File: config.mk
export PLATFORM = asap7
export DESIGN_NAME = scope_cmd_ctrl
export DESIGN_NICKNAME = d
export VERILOG_FILES = /design/src/rtl/scope_cmd_ctrl.sv
export SDC_FILE = /design/constraint.sdc
export NUM_CORES = 1
export LEC_CHECK = 0
export BUFFER_PORTS_ARGS = -buffer_cell BUFx2_ASAP7_75t_R
export CAP_MARGIN = 0
export CORE_UTILIZATION = 56
export CORNER = BC
export CTS_CLUSTER_DIAMETER = 20
export DETAILED_ROUTE_END_ITERATION = 8
export PLACE_DENSITY = 0.89
export SYNTH_ARGS = -nofsm -noshare
export SYNTH_HDL_FRONTEND = slang
export SYNTH_SLANG_ARGS = --single-unit
File: constraint.sdc
# times in ps, capacitances in fF
create_clock -name clk -period 500 [get_ports clk]
set_input_delay 100 -clock clk [delete_from_list [all_inputs] [get_ports clk]]
set_output_delay 100 -clock clk [all_outputs]
set_load 5 [all_outputs]
File: src/rtl/scope_cmd_ctrl.sv
// scope_cmd_ctrl: UART-commanded capture controller (configure, arm, capture 2**ADDR_W samples, dump as bytes).
// Optional macro SCOPE_FALL_TRIG_EN enables loading and use of the falling-edge trigger mask.
module scope_cmd_ctrl #(
   parameter int ADDR_W = 10
) (
   input  logic              clk,
   input  logic              rst_n,
   input  logic [7:0]        rx_data,
   input  logic              rx_valid,
   output logic [7:0]        tx_data,
   output logic              tx_valid,
   input  logic              tx_ready,
   input  logic [39:0]       probe,
   output logic              mem_we,
   output logic [ADDR_W-1:0] mem_addr,
   output logic [39:0]       mem_wdata,
   input  logic [39:0]       mem_rdata,
   output logic              armed,
   output logic              busy
);
   localparam logic [2:0] ST_IDLE    = 3'd0;
   localparam logic [2:0] ST_CFG     = 3'd1;
   localparam logic [2:0] ST_ARMED   = 3'd2;
   localparam logic [2:0] ST_CAPTURE = 3'd3;
   localparam logic [2:0] ST_DUMP    = 3'd4;

   localparam logic [1:0] DS_WAIT = 2'd0;
   localparam logic [1:0] DS_LOAD = 2'd1;
   localparam logic [1:0] DS_SEND = 2'd2;

   localparam logic [7:0] CMD_ARM  = 8'h41;
   localparam logic [7:0] CMD_CFG  = 8'h52;
   localparam logic [7:0] CMD_STOP = 8'h53;

   localparam logic [ADDR_W-1:0] ADDR_ZERO = {ADDR_W{1'b0}};
   localparam logic [ADDR_W-1:0] ADDR_ONE  = {{(ADDR_W-1){1'b0}}, 1'b1};
   localparam logic [ADDR_W-1:0] ADDR_LAST = {ADDR_W{1'b1}};

   logic [2:0]        state_r, state_nxt_s;
   logic [1:0]        dstep_r;
   logic [2:0]        byte_idx_r;
   logic [3:0]        cfg_cnt_r;
   logic [39:0]       rise_mask_r, fall_mask_s, probe_q_r;
   logic [31:0]       rest_r;
   logic [7:0]        tx_data_r;
   logic              tx_valid_r, mem_we_r, armed_r, busy_r;
   logic [ADDR_W-1:0] mem_addr_r;
   logic [39:0]       mem_wdata_r;
   logic              cmd_stop_s, trigger_s, tx_fire_s, dump_last_s;

`ifdef SCOPE_FALL_TRIG_EN
   logic [39:0] fall_mask_r;
   // Fall mask collects CFG payload bytes 6-10, least significant byte first
   always_ff @(posedge clk) begin
      if (!rst_n) begin
         fall_mask_r <= 40'd0;
      end else if (state_r == ST_CFG && rx_valid && cfg_cnt_r >= 4'd5) begin
         fall_mask_r <= {rx_data, fall_mask_r[39:8]};
      end
   end
   assign fall_mask_s = fall_mask_r;
`else
   assign fall_mask_s = 40'd0;
`endif

   assign cmd_stop_s  = rx_valid && (rx_data == CMD_STOP);
   // With no mask bits set the first ARMED cycle always fires
   assign trigger_s   = ((rise_mask_r | fall_mask_s) == 40'd0) ||
                        (|((probe & ~probe_q_r & rise_mask_r) | (~probe & probe_q_r & fall_mask_s)));
   assign tx_fire_s   = tx_valid_r && tx_ready;
   assign dump_last_s = (dstep_r == DS_SEND) && tx_fire_s && (byte_idx_r == 3'd4) && (mem_addr_r == ADDR_LAST);

   // Next-state decode for the command/capture FSM
   always_comb begin
      state_nxt_s = state_r;
      case (state_r)
         ST_IDLE: begin
            if (rx_valid && rx_data == CMD_ARM) begin
               state_nxt_s = ST_ARMED;
            end else if (rx_valid && rx_data == CMD_CFG) begin
               state_nxt_s = ST_CFG;
            end else begin
               state_nxt_s = ST_IDLE;
            end
         end
         ST_CFG: begin
            if (rx_valid && cfg_cnt_r == 4'd9) begin
               state_nxt_s = ST_IDLE;
            end else begin
               state_nxt_s = ST_CFG;
            end
         end
         ST_ARMED: begin
            if (cmd_stop_s) begin
               state_nxt_s = ST_IDLE;
            end else if (trigger_s) begin
               state_nxt_s = ST_CAPTURE;
            end else begin
               state_nxt_s = ST_ARMED;
            end
         end
         ST_CAPTURE: begin
            if (cmd_stop_s) begin
               state_nxt_s = ST_IDLE;
            end else if (mem_addr_r == ADDR_LAST) begin
               state_nxt_s = ST_DUMP;
            end else begin
               state_nxt_s = ST_CAPTURE;
            end
         end
         ST_DUMP: begin
            if (cmd_stop_s || dump_last_s) begin
               state_nxt_s = ST_IDLE;
            end else begin
               state_nxt_s = ST_DUMP;
            end
         end
         default: state_nxt_s = ST_IDLE;
      endcase
   end

   // State, configuration, capture-write and dump-serialiser registers
   always_ff @(posedge clk) begin
      if (!rst_n) begin
         state_r     <= ST_IDLE;
         armed_r     <= 1'b0;
         busy_r      <= 1'b0;
         cfg_cnt_r   <= 4'd0;
         rise_mask_r <= 40'd0;
         probe_q_r   <= 40'd0;
         mem_we_r    <= 1'b0;
         mem_addr_r  <= ADDR_ZERO;
         mem_wdata_r <= 40'd0;
         tx_data_r   <= 8'd0;
         tx_valid_r  <= 1'b0;
         dstep_r     <= DS_WAIT;
         byte_idx_r  <= 3'd0;
         rest_r      <= 32'd0;
      end else begin
         state_r   <= state_nxt_s;
         armed_r   <= (state_nxt_s == ST_ARMED);
         busy_r    <= (state_nxt_s != ST_IDLE);
         probe_q_r <= probe;
         mem_we_r  <= 1'b0;
         case (state_r)
            ST_IDLE: begin
               mem_addr_r <= ADDR_ZERO;
               tx_valid_r <= 1'b0;
               cfg_cnt_r  <= 4'd0;
            end
            ST_CFG: begin
               if (rx_valid) begin
                  if (cfg_cnt_r < 4'd5) begin
                     rise_mask_r <= {rx_data, rise_mask_r[39:8]};
                  end
                  cfg_cnt_r <= (cfg_cnt_r == 4'd9) ? 4'd0 : cfg_cnt_r + 4'd1;
               end
            end
            ST_ARMED: begin
               if (!cmd_stop_s && trigger_s) begin
                  mem_we_r    <= 1'b1;
                  mem_addr_r  <= ADDR_ZERO;
                  mem_wdata_r <= probe;
               end
            end
            ST_CAPTURE: begin
               if (!cmd_stop_s) begin
                  if (mem_addr_r == ADDR_LAST) begin
                     mem_addr_r <= ADDR_ZERO;
                     dstep_r    <= DS_WAIT;
                  end else begin
                     mem_we_r    <= 1'b1;
                     mem_addr_r  <= mem_addr_r + ADDR_ONE;
                     mem_wdata_r <= probe;
                  end
               end
            end
            ST_DUMP: begin
               if (cmd_stop_s) begin
                  tx_valid_r <= 1'b0;
               end else begin
                  // WAIT covers the one-cycle read latency, LOAD latches the sample
                  case (dstep_r)
                     DS_WAIT: dstep_r <= DS_LOAD;
                     DS_LOAD: begin
                        tx_data_r  <= mem_rdata[7:0];
                        rest_r     <= mem_rdata[39:8];
                        tx_valid_r <= 1'b1;
                        byte_idx_r <= 3'd0;
                        dstep_r    <= DS_SEND;
                     end
                     DS_SEND: begin
                        if (tx_fire_s) begin
                           if (byte_idx_r == 3'd4) begin
                              tx_valid_r <= 1'b0;
                              dstep_r    <= DS_WAIT;
                              if (mem_addr_r != ADDR_LAST) begin
                                 mem_addr_r <= mem_addr_r + ADDR_ONE;
                              end
                           end else begin
                              tx_data_r  <= rest_r[7:0];
                              rest_r     <= {8'd0, rest_r[31:8]};
                              byte_idx_r <= byte_idx_r + 3'd1;
                           end
                        end
                     end
                     default: dstep_r <= DS_WAIT;
                  endcase
               end
            end
            default: mem_we_r <= 1'b0;
         endcase
      end
   end

   assign tx_data   = tx_data_r;
   assign tx_valid  = tx_valid_r;
   assign mem_we    = mem_we_r;
   assign mem_addr  = mem_addr_r;
   assign mem_wdata = mem_wdata_r;
   assign armed     = armed_r;
   assign busy      = busy_r;
endmodule

==> impl_metrics.yaml, run 1 <==
placement:
  dp.final_hpwl_mm: 1.72
  placement.io_buffers: 153
  placedCellCount: 1078
  gp_congestion: 0.571
  dpl_cell_area_um2: 129
routing:
  wl_m2_um: 923
  m3RoutedLength_mm: 1.13
  total_length_of_routed_m4_wires_um: 276
  drt-wirelength-per-cell_um: 2.19
  detail-route-antenna-nets: 0
  residual_drc_count: 0
  detailroute.via_count: 8500
  wl_mm: 2.43
  post_drt_via_cell_ratio: 7.66
  firstDrtPassIters: 4
  drtIter0Drc: 364
yosys:
  synthFlopType: "DFFHQNx1"
  synth.distinct_cells: 36
  yosysWarnings: 1
  syn_inst: 875
  area_of_the_mapped_netlist_um2: 119
  synth_seq_area_share: 0.456
  synth_fp_nets: 967
  asyncSetResetFlopFracSynth: 0
  synthTopCellsByArea: "DFFHQNx1 46%, OA211x2 12%, NAND2x1 5.4%"
  synth.top_cell.area_share: 0.456
  netlist.top_cell.by_area: "DFFHQNx1"
  postSynthRegisterBits: 186
  postSynthAreaPerCell_um2: 0.136
layout:
  layout_commonest_cell: "DFFHQNx1"
  fin_cells: 1109
  commonest_non_fill_non_tap_cells_in_the_layout: "186 x DFFHQNx1, 154 x BUFx2, 130 x INVx1"
  num-fill-cells: 1007
  drive_above_1_share: 0.429
  area_growth_synth_to_finish_pct: 13.8
  postLayoutCoreUtil: 0.652
  antenna-diode-count: 0
  finish.instance_area_um2: 135
  finish.net_count: 1083
setup_path:
  crit_type: "reg -> reg"
  critPathLaunchType: "register"
  peak_per_stage_delay_on_the_critical_path_ps: 80
  critical_path_required_ps: 552
  worst_path_dominant_cell_family: "simple AND/OR/NAND/NOR gates"
  timing.critical_path.buf_inv: 0
  path_cells: "OR3x2, OR4x2, NAND2x2, NOR2x1, NOR2x1, OA211x2"
  ff2ff_setup_slack_ps: 188
  number_of_cell_instances_on_the_worst_register_to_register_path: 6
  regToRegStartpoint: "mem_addr[0]$_SDFFE_PN0P_"
  crit_arrival_ps: 365
  timing.critical_path.fanout_max: 40
  critical_path.most_common_cell: "NOR2x1"
  end_kind: "register"
  rr_endpoint: "mem_wdata[8]$_SDFFE_PN0P_"
  cpMaxStageDelayCell: "NOR2x1"
global_routing:
  grt.total_usage: 0.105
  global_route.overflow_total: 0
  grt_max_degree: 86
  wire_length_of_the_first_global_routing_pass_mm: 3.82
  vias_in_the_first_global_route: 7802
outcome:
  run_status: "finished clean"
clocking:
  post_cts_resize_count: 0
  max-clock-path-buffers: 2
  clk-insertion-delay-late_ps: 65
  clk_pin_slew_ps: 14
  cts-root-buf: "BUFx4"
  tritoncts: "built"
  cts_hold_repair.buffers: 0
  numCtsBuffers: 17
  cts_htree_levels: 4
  sinks_on_clock_net: 186
  cts.repair_timing.setup_buffer_count: 0
hold_path:
  min-delay-path-class: "reg -> reg"
  hold-path-endpoint: "rest_r[3]$_SDFFE_PN0P_"
  worstHoldStart: "rest_r[3]$_SDFFE_PN0P_"
  holdPathStages: 1
timing:
  setup_viol: 0
  timing.final.hold_violations: 0
  final.hold.worst_slack_ps: 39.6
  rsz0062_at_grt: "no"
  final_max_slew_viol_count: 0
  maxSlewHeadroom: 0.383
  fmax_mhz: 3200
  clock-skew-final_ps: 5.97
  tightestPinTransition_ps: 198
  setup-tns-final_ps: 0
  finalCritPeriodShare: 0.625
  finalCriticalPeriod_ps: 312
power_and_ir_drop:
  leakagePower_nw: 92.9
  powerDensity_nw_per_um2: 8100
  worst_ir_drop_vdd_v: 0.00354
die:
  design.portCount: 154
  floorplan.die.width_um: 16.6
  design.die.area_um2: 275
  floorplan.rows: 53
  core_region_um2: 208
  start_util: 0.573
  die_height_um: 16.6
run:
  maxCapViolCount: 0
==> synth_stat cells, types with 12 or more instances <==
master and instances:
NAND2x1 74, AND2x2 51, AO33x2 20, OR3x1 56, INVx1 130, BUFx2 58, OAI21x1 12, DFFHQNx1 186
AND3x1 13, OA211x2 119, AOI211x1 34, AND4x1 13
==> logic make-up after synthesis <==
logic type / count (synthesis) / synth area share
simple gates: 261 / 0.204
compound gates: 232 / 0.250
buf+inv: 194 / 0.0877
flops: 186 / 0.456
xor+xnor: 2 / 0.00269
==> worst reg2reg max path, stage delays in order, from the launching register on <==
cell      delay, ps
DFFHQNx1         50
OR3x2            39
OR4x2            45
NAND2x2          20
NOR2x1           16
NOR2x1           80
OA211x2          53
==> how the worst max path moves through the flow <==
stage / end / startpoint / cells past startpoint / slack [ps]
after floorplan: mem_addr[6]$_SDFFE_PN0P_ / rx_data[7] / 8 / 206
after global placement: mem_wdata[32]$_SDFFE_PN0P_ / rx_data[2] / 8 / 146
after detailed placement: mem_wdata[32]$_SDFFE_PN0P_ / rx_data[2] / 8 / 142
after CTS: mem_wdata[36]$_SDFFE_PN0P_ / mem_addr[0]$_SDFFE_PN0P_ / 6 / 193
after global routing: mem_wdata[36]$_SDFFE_PN0P_ / mem_addr[0]$_SDFFE_PN0P_ / 6 / 177
final: mem_wdata[8]$_SDFFE_PN0P_ / mem_addr[0]$_SDFFE_PN0P_ / 6 / 188
==> layer usage <==
layer / vias to the layer above / part of all wire / global-route usage
M7: - / 0 / 0
M6: 0 / 0 / 0
M5: 0 / 0.043 / 0.0336
M4: 120 / 0.11 / 0.0328
M3: 571 / 0.46 / 0.195
M2: 4519 / 0.38 / 0.256
M1: 3290 / - / -
==> area by class of cell <==
type	instances	area, um^2	share of cell area
inverters	131	5.74	0.0424
clock buffers	20	3.67	0.0271
well taps	106	3.09	0.0228
clock inverters	11	2.45	0.0181
multi-input cells	495	54.4	0.402
repair buffers	160	11.9	0.0877
flip-flops and latches	186	54.2	0.400
==> power by group <==
group	total, mW	internal, mW	switching (mW)
Combinational	0.0620	0.0291	0.0328
Sequential	0.569	0.566	0.00279
Clock	0.466	0.224	0.242
==> registers in the layout (all words and copies together) (netlist names) <==
register     cells
byte_idx_r       3
armed            1
tx_valid         1
mem_addr        10
rise_mask_r     40
busy             1
mem_we           1
cfg_cnt_r        4
tx_data          8
probe_q_r       40
mem_wdata       40
dstep_r          2
rest_r          32
state_r          3
==> through the flow <==
stage	power [mW]	worst slack, ps
after floorplan	0.626	206
after global routing	1.12	177
after global placement	0.649	146
final	1.10	188
after detailed placement	0.649	142
after CTS	1.10	193
No activity file was read; power rests on OpenSTA's default activity.
==> run 2: changes to the inputs <==
--- a/config.mk
+++ b/config.mk
@@ -5,13 +5,14 @@
 export SDC_FILE = /design/constraint.sdc
 export NUM_CORES = 1
 export LEC_CHECK = 0
+export ABC_AREA = 1
 export BUFFER_PORTS_ARGS = -buffer_cell BUFx2_ASAP7_75t_R
 export CAP_MARGIN = 0
-export CORE_UTILIZATION = 56
+export CORE_UTILIZATION = 53
 export CORNER = BC
 export CTS_CLUSTER_DIAMETER = 20
 export DETAILED_ROUTE_END_ITERATION = 8
-export PLACE_DENSITY = 0.89
+export PLACE_DENSITY = 0.87
 export SYNTH_ARGS = -nofsm -noshare
 export SYNTH_HDL_FRONTEND = slang
 export SYNTH_SLANG_ARGS = --single-unit
==> constraint.sdc (replaced) <==
# times in ps, capacitances in fF
create_clock -name clk -period 258 [get_ports clk]
set_input_delay 51.6 -clock clk [delete_from_list [all_inputs] [get_ports clk]]
set_output_delay 51.6 -clock clk [all_outputs]
set_load 5 [all_outputs]
==> impl_metrics.yaml, run 2 <==
yosys:
  netlist.top_cell.by_area: "DFFHQNx1"
  synth_seq_area_share: 0.381
  asyncSetResetFlopFracSynth: 0
  area_of_the_mapped_netlist_um2: 142
  post_synth_most_frequent_cells: "186 x DFFHQNx1, 181 x INVx1, 168 x NAND2x1"
  synthTopCellsByArea: "DFFHQNx1 38%, NAND2x1 10%, AND2x2 6.5%"
  synth.top_cell.area_share: 0.381
  postSynthAreaPerCell_um2: 0.124
  synthMostInstantiatedCell: "DFFHQNx1"
  postSynthRegisterBits: 186
  syn_inst: 1151
  synthFlopType: "DFFHQNx1"
  yosysWarnings: 1
  synth_fp_nets: 1243
  synth.distinct_cells: 32
die:
  design.die.area_um2: 338
  design.portCount: 154
  start_util: 0.537
  core_region_um2: 265
  floorplan.rows: 60
  die_height_um: 18.4
  floorplan.die.width_um: 18.4
routing:
  drtIter0Drc: 196
  residual_drc_count: 0
  detail-route-antenna-nets: 0
  wl_mm: 2.54
  firstDrtPassIters: 4
  post_drt_via_cell_ratio: 6.57
  drt-wirelength-per-cell_um: 1.75
  detailroute.via_count: 9546
hold_path:
  holdPathStages: 2
  worstHoldStart: "probe[29]"
  min-delay-path-class: "in -> reg"
timing:
  setup_viol: 15
  final.hold.worst_slack_ps: 2.58
  clock-skew-final_ps: 8.48
  finalCritPeriodShare: 1.05
  fmax_mhz: 3690
  final_max_slew_viol_count: 0
  fin_worst_setup_slack_ps: -12.9
  tightestPinTransition_ps: 132
  maxSlewHeadroom: 0.587
  timing.final.hold_violations: 0
  setup-tns-final_ps: -123
  finalCriticalPeriod_ps: 271
layout:
  area_growth_synth_to_finish_pct: 15.7
  commonest_non_fill_non_tap_cells_in_the_layout: "185 x DFFHQNx1, 180 x INVx1, 172 x BUFx2"
  finish.net_count: 1413
  drive_above_1_share: 0.367
  layout_commonest_cell: "DFFHQNx1"
  antenna-diode-count: 0
clocking:
  cts_htree_levels: 4
  clk-insertion-delay-late_ps: 67
  sinks_on_clock_net: 186
  tritoncts: "built"
  cts-root-buf: "BUFx4"
  clk_pin_slew_ps: 17
  max-clock-path-buffers: 2
  cts.repair_timing.setup_buffer_count: 0
  numCtsBuffers: 17
global_routing:
  global_route.overflow_total: 0
  vias_in_the_first_global_route: 8978
  grt.total_usage: 0.0911
  wire_length_of_the_first_global_routing_pass_mm: 4.13
  grt_max_degree: 59
setup_path:
  critPathLaunchType: "register"
  number_of_cell_instances_on_the_worst_register_to_register_path: 11
  timing.critical_path.fanout_max: 43
  regToRegStartpoint: "mem_addr[2]$_SDFFE_PN0P_"
  setup.worst_path.start: "mem_addr[2]$_SDFFE_PN0P_"
  end_kind: "register"
  crit_arrival_ps: 326
  crit_type: "reg -> reg"
  critical_path_required_ps: 313
placement:
  dp.final_hpwl_mm: 1.97
  placement.io_buffers: 153
  gp_congestion: 0.547
power_and_ir_drop:
  leakagePower_nw: 110
  worst_ir_drop_vdd_v: 0.00648
  powerDensity_nw_per_um2: 15200
outcome:
  run_status: "finished with violations"
  violated_checks: "negative setup slack"
run:
  maxCapViolCount: 0
-- run 2: cell count changes after synthesis, sizes merged, moves of 36 or more --
cell / delta
AO21: +36
OA211: -53
OR3: -57
INV: +55
NOR2: +133
NAND2: +97
OAI21: +45
AND2: +48
-- run 2: final cells by class --
cell class / instances / area, um^2
timing repair buffer: 205 / 16.4
fill: 1276 / 100
multi-input combinational: 725 / 75.4
inverter: 186 / 8.27
sequential: 186 / 54.3
clock buffer: 21 / 4.43
clock inverter: 11 / 2.55
tap: 120 / 3.50
-- run 2: per-stage QoR --
step                 util  instances  setup WS (ps)  cell area [um^2]  power (mW)
global placement    0.590       1403           11.8               156        1.52
CTS                 0.616       1436           14.1               163        2.50
detailed placement  0.590       1403           10.3               156        1.53
floorplan               -       1151           13.0               142        1.45
finish              0.622       1454          -12.9               165        2.50
global route        0.622       1454          -19.5               165        2.55
-- run 2: kinds of logic (layout without fill, tap and decap cells) --
kind of cell	count (synthesis)	in the layout	synth area share
xor+xnor	5	5	0.00563
compound gates	227	227	0.177
buf+inv	240	423	0.0908
simple gates	493	493	0.346
flops	186	186	0.381
-- run 2: worst max-delay path, stage by stage, from the launching register on --
cell,delay (ps)
DFFHQNx2,50
NOR3x2,20
NAND3x2,14
NOR3x2,19
NAND2x2,12
NAND2x2,12
INVx2,10
NAND2x2,11
OAI21x1,15
BUFx6f,20
AND2x2,38
NOR2x2,7
-- run 2: metal layers --
metal	part of all wire	track usage	wire length, um	vias up
M4	0.078	0.0290	197	93
M1	-	-	-	3949
M7	0	0	0	-
M2	0.41	0.216	1040	5086
M6	0	0	0	0
M5	0.040	0.0281	102	0
M3	0.47	0.174	1200	418
-- run 2: final timing paths --
path                                     end  slack (ps)
setup / recovery  mem_wdata[18]$_SDFFE_PN0P_         -13
hold / removal      probe_q_r[29]$_SDFF_PN0_           3
setup reg to reg  mem_wdata[18]$_SDFFE_PN0P_         -13
hold reg to reg   byte_idx_r[1]$_SDFFE_PN0P_          39
-- run 2: what timing repair did --
item | in CTS | in global routing
resized for setup | 0 | 3
hold buffers | 1 | 18
setup endpoints to repair | 0 | 7
endpoints found under the hold margin | 1 | 18
-- run 2: power by group --
| group | switching [mW] | total, mW | internal [mW] |
|---|---|---|---|
| combinational | 0.179 | 0.325 | 0.146 |
| sequential | 0.0308 | 1.17 | 1.14 |
| clock | 0.475 | 0.999 | 0.525 |
| total | 0.685 | 2.50 | 1.81 |
==> run 3: changes to the inputs <==
==> config.mk (replaced) <==
export PLATFORM = asap7
export DESIGN_NAME = scope_cmd_ctrl
export DESIGN_NICKNAME = d
export VERILOG_FILES = /design/src/rtl/scope_cmd_ctrl.sv
export SDC_FILE = /design/constraint.sdc
export NUM_CORES = 1
export LEC_CHECK = 0
export BUFFER_PORTS_ARGS = -buffer_cell BUFx2_ASAP7_75t_R
export CAP_MARGIN = 0
export CORE_UTILIZATION = 52
export CORNER = BC
export CTS_CLUSTER_DIAMETER = 20
export DETAILED_ROUTE_END_ITERATION = 8
export PLACE_DENSITY = 0.79
export SLEW_MARGIN = 20
export SYNTH_ARGS = -nofsm -noshare
export SYNTH_HDL_FRONTEND = slang
export SYNTH_SLANG_ARGS = --single-unit
==> impl_metrics.yaml, run 3 (synthesis results as in run 1) <==
outcome:
  run_status: "finished clean"
routing:
  post_drt_via_cell_ratio: 7.41
  firstDrtPassIters: 4
  drtIter0Drc: 312
  total_length_of_routed_m4_wires_um: 258
  drt-wirelength-per-cell_um: 2.12
  detail-route-antenna-nets: 0
  m3RoutedLength_mm: 1.17
  wl_m2_um: 958
  residual_drc_count: 0
  wl_mm: 2.49
  detailroute.via_count: 8690
layout:
  num-fill-cells: 1080
  fin_cells: 1172
  area_growth_synth_to_finish_pct: 20.3
  finish.instance_area_um2: 143
  layout_commonest_cell: "DFFHQNx1"
  antenna-diode-count: 0
  postLayoutCoreUtil: 0.640
  commonest_non_fill_non_tap_cells_in_the_layout: "186 x DFFHQNx1, 173 x BUFx2, 130 x INVx1"
  finish.net_count: 1141
  drive_above_1_share: 0.461
clocking:
  cts_htree_levels: 4
  cts-root-buf: "BUFx4"
  clk_pin_slew_ps: 19
  numCtsBuffers: 17
  tritoncts: "built"
  max-clock-path-buffers: 2
  clk-insertion-delay-late_ps: 66
  sinks_on_clock_net: 186
timing:
  finalCritPeriodShare: 0.991
  final_max_slew_viol_count: 0
  final.hold.worst_slack_ps: 1.15
  tightestPinTransition_ps: 184
  fmax_mhz: 3910
  rsz0062_at_grt: "no"
  finalCriticalPeriod_ps: 256
  maxSlewHeadroom: 0.426
  setup_viol: 0
  timing.final.hold_violations: 0
  clock-skew-final_ps: 5.62
  setup-tns-final_ps: 0
power_and_ir_drop:
  powerDensity_nw_per_um2: 15800
  clockPowerShare: 0.450
  cell_internal_pwr_mw: 1.65
  combinationalPowerShare: 0.062
  worst_ir_drop_vdd_v: 0.00713
  leakagePower_nw: 102
  power.share.switching: 0.267
  switchingPower_mw: 0.602
  seq_pwr_share: 0.488
global_routing:
  vias_in_the_first_global_route: 7890
  grt.total_usage: 0.0996
  grt_max_degree: 121
  use_m4: 0.0307
  grt_util_m2: 0.238
  global_route.overflow_total: 0
  wire_length_of_the_first_global_routing_pass_mm: 3.87
  global_route.peak_usage_layer: "M2"
  groute.layer.m3.usage: 0.190
setup_path:
  rr_endpoint: "mem_wdata[7]$_SDFFE_PN0P_"
  crit_type: "reg -> reg"
  peak_per_stage_delay_on_the_critical_path_ps: 44
  critPathLaunchType: "register"
  ff2ff_setup_slack_ps: 2
  number_of_cell_instances_on_the_worst_register_to_register_path: 8
  critical_path.most_common_cell: "AND4x1"
  end_kind: "register"
  critical_path_required_ps: 318
  regToRegStartpoint: "rise_mask_r[26]$_SDFFE_PN0P_"
  path_cells: "AND4x1, AND5x1, AND4x1, AO211x2, OA21x2, NOR2x1, BUFx6f, OA211x2"
  cpMaxStageDelayCell: "DFFHQNx1"
  timing.critical_path.fanout_max: 29
  crit_arrival_ps: 315
die:
  floorplan.rows: 55
  design.die.area_um2: 293
  floorplan.die.width_um: 17.1
  design.portCount: 154
  die_height_um: 17.1
  core_region_um2: 224
  start_util: 0.532
placement:
  dp.final_hpwl_mm: 1.80
  dpl_cell_area_um2: 134
  placement.io_buffers: 153
  gp_congestion: 0.573
  placedCellCount: 1119
hold_path:
  min-delay-path-class: "in -> reg"
  holdPathStages: 2
  hold-path-endpoint: "probe_q_r[10]$_SDFF_PN0_"
  worstHoldStart: "probe[10]"
run:
  maxCapViolCount: 0
[run 3: cell count changes in the layout (fill, tap and decap cells not counted), moves of 45 or more]
cell and change:
AND2x2 -53, OR3x1 +56, OAI21x1 -45, NOR2x1 -92, INVx1 -50, NAND2x1 -95, OA211x2 +53
[run 3: per-stage QoR]
| step | power, mW | setup slack (ps) |
|---|---|---|
| 6_report | 2.26 | 2.33 |
| 5_1_grt | 2.30 | 0.136 |
| 4_1_cts | 2.26 | 10.2 |
| 3_5_place_dp | 1.27 | -5.44 |
| 3_3_place_gp | 1.27 | -5.30 |
| 2_1_floorplan | 1.21 | -0.0120 |
[run 3: final cells by class]
class | instances | area (um^2) | area share
flip-flops and latches | 186 | 54.2 | 0.379
inverters | 131 | 5.74 | 0.0401
clock inverters | 14 | 3.89 | 0.0272
repair buffers | 218 | 17.9 | 0.125
clock buffers | 18 | 3.81 | 0.0266
well taps | 110 | 3.21 | 0.0224
multi-input cells | 495 | 54.4 | 0.380
[run 3: worst max path at each step]
stage / start / end / slack (ps)
6_report: rise_mask_r[26]$_SDFFE_PN0P_ / mem_wdata[7]$_SDFFE_PN0P_ / 2
5_1_grt: rise_mask_r[26]$_SDFFE_PN0P_ / mem_wdata[7]$_SDFFE_PN0P_ / 0.1
4_1_cts: rise_mask_r[26]$_SDFFE_PN0P_ / mem_wdata[7]$_SDFFE_PN0P_ / 10
3_5_place_dp: rx_data[2] / rest_r[26]$_SDFFE_PN0P_ / -5
3_3_place_gp: rx_data[2] / rest_r[26]$_SDFFE_PN0P_ / -5
2_1_floorplan: mem_addr[0]$_SDFFE_PN0P_ / rest_r[26]$_SDFFE_PN0P_ / -0.01
[run 3: power by group through the flow]
| stage | logic (mW) | clock network [mW] | registers (mW) |
|---|---|---|---|
| 3_5_place_dp | 0.132 | 0 | 1.14 |
| 5_1_grt | 0.145 | 1.05 | 1.10 |
| 2_1_floorplan | 0.0756 | 0 | 1.14 |
| 4_1_cts | 0.133 | 1.02 | 1.10 |
| 3_3_place_gp | 0.132 | 0 | 1.14 |
| 6_report | 0.140 | 1.01 | 1.10 |
[run 3: repair_timing]
action	4_1_cts	5_1_grt
gates resized for setup	0	0
hold buffers	2	18
endpoints found under the setup margin	0	3
endpoints found under the hold margin	2	18
setup buffers	0	1
[run 3: worst max-delay path: cells and delay by family, from the launching register on]
family	cells	cell delay (ps)
flops	1	44
buf+inv	1	20
compound gates	3	78
simple gates	4	94
[run 3: per-layer routing]
layer,part of all wire,vias up
M6,0,0
M3,0.47,549
M1,-,3407
M2,0.39,4623
M7,0,-
M4,0.10,111
M5,0.039,0
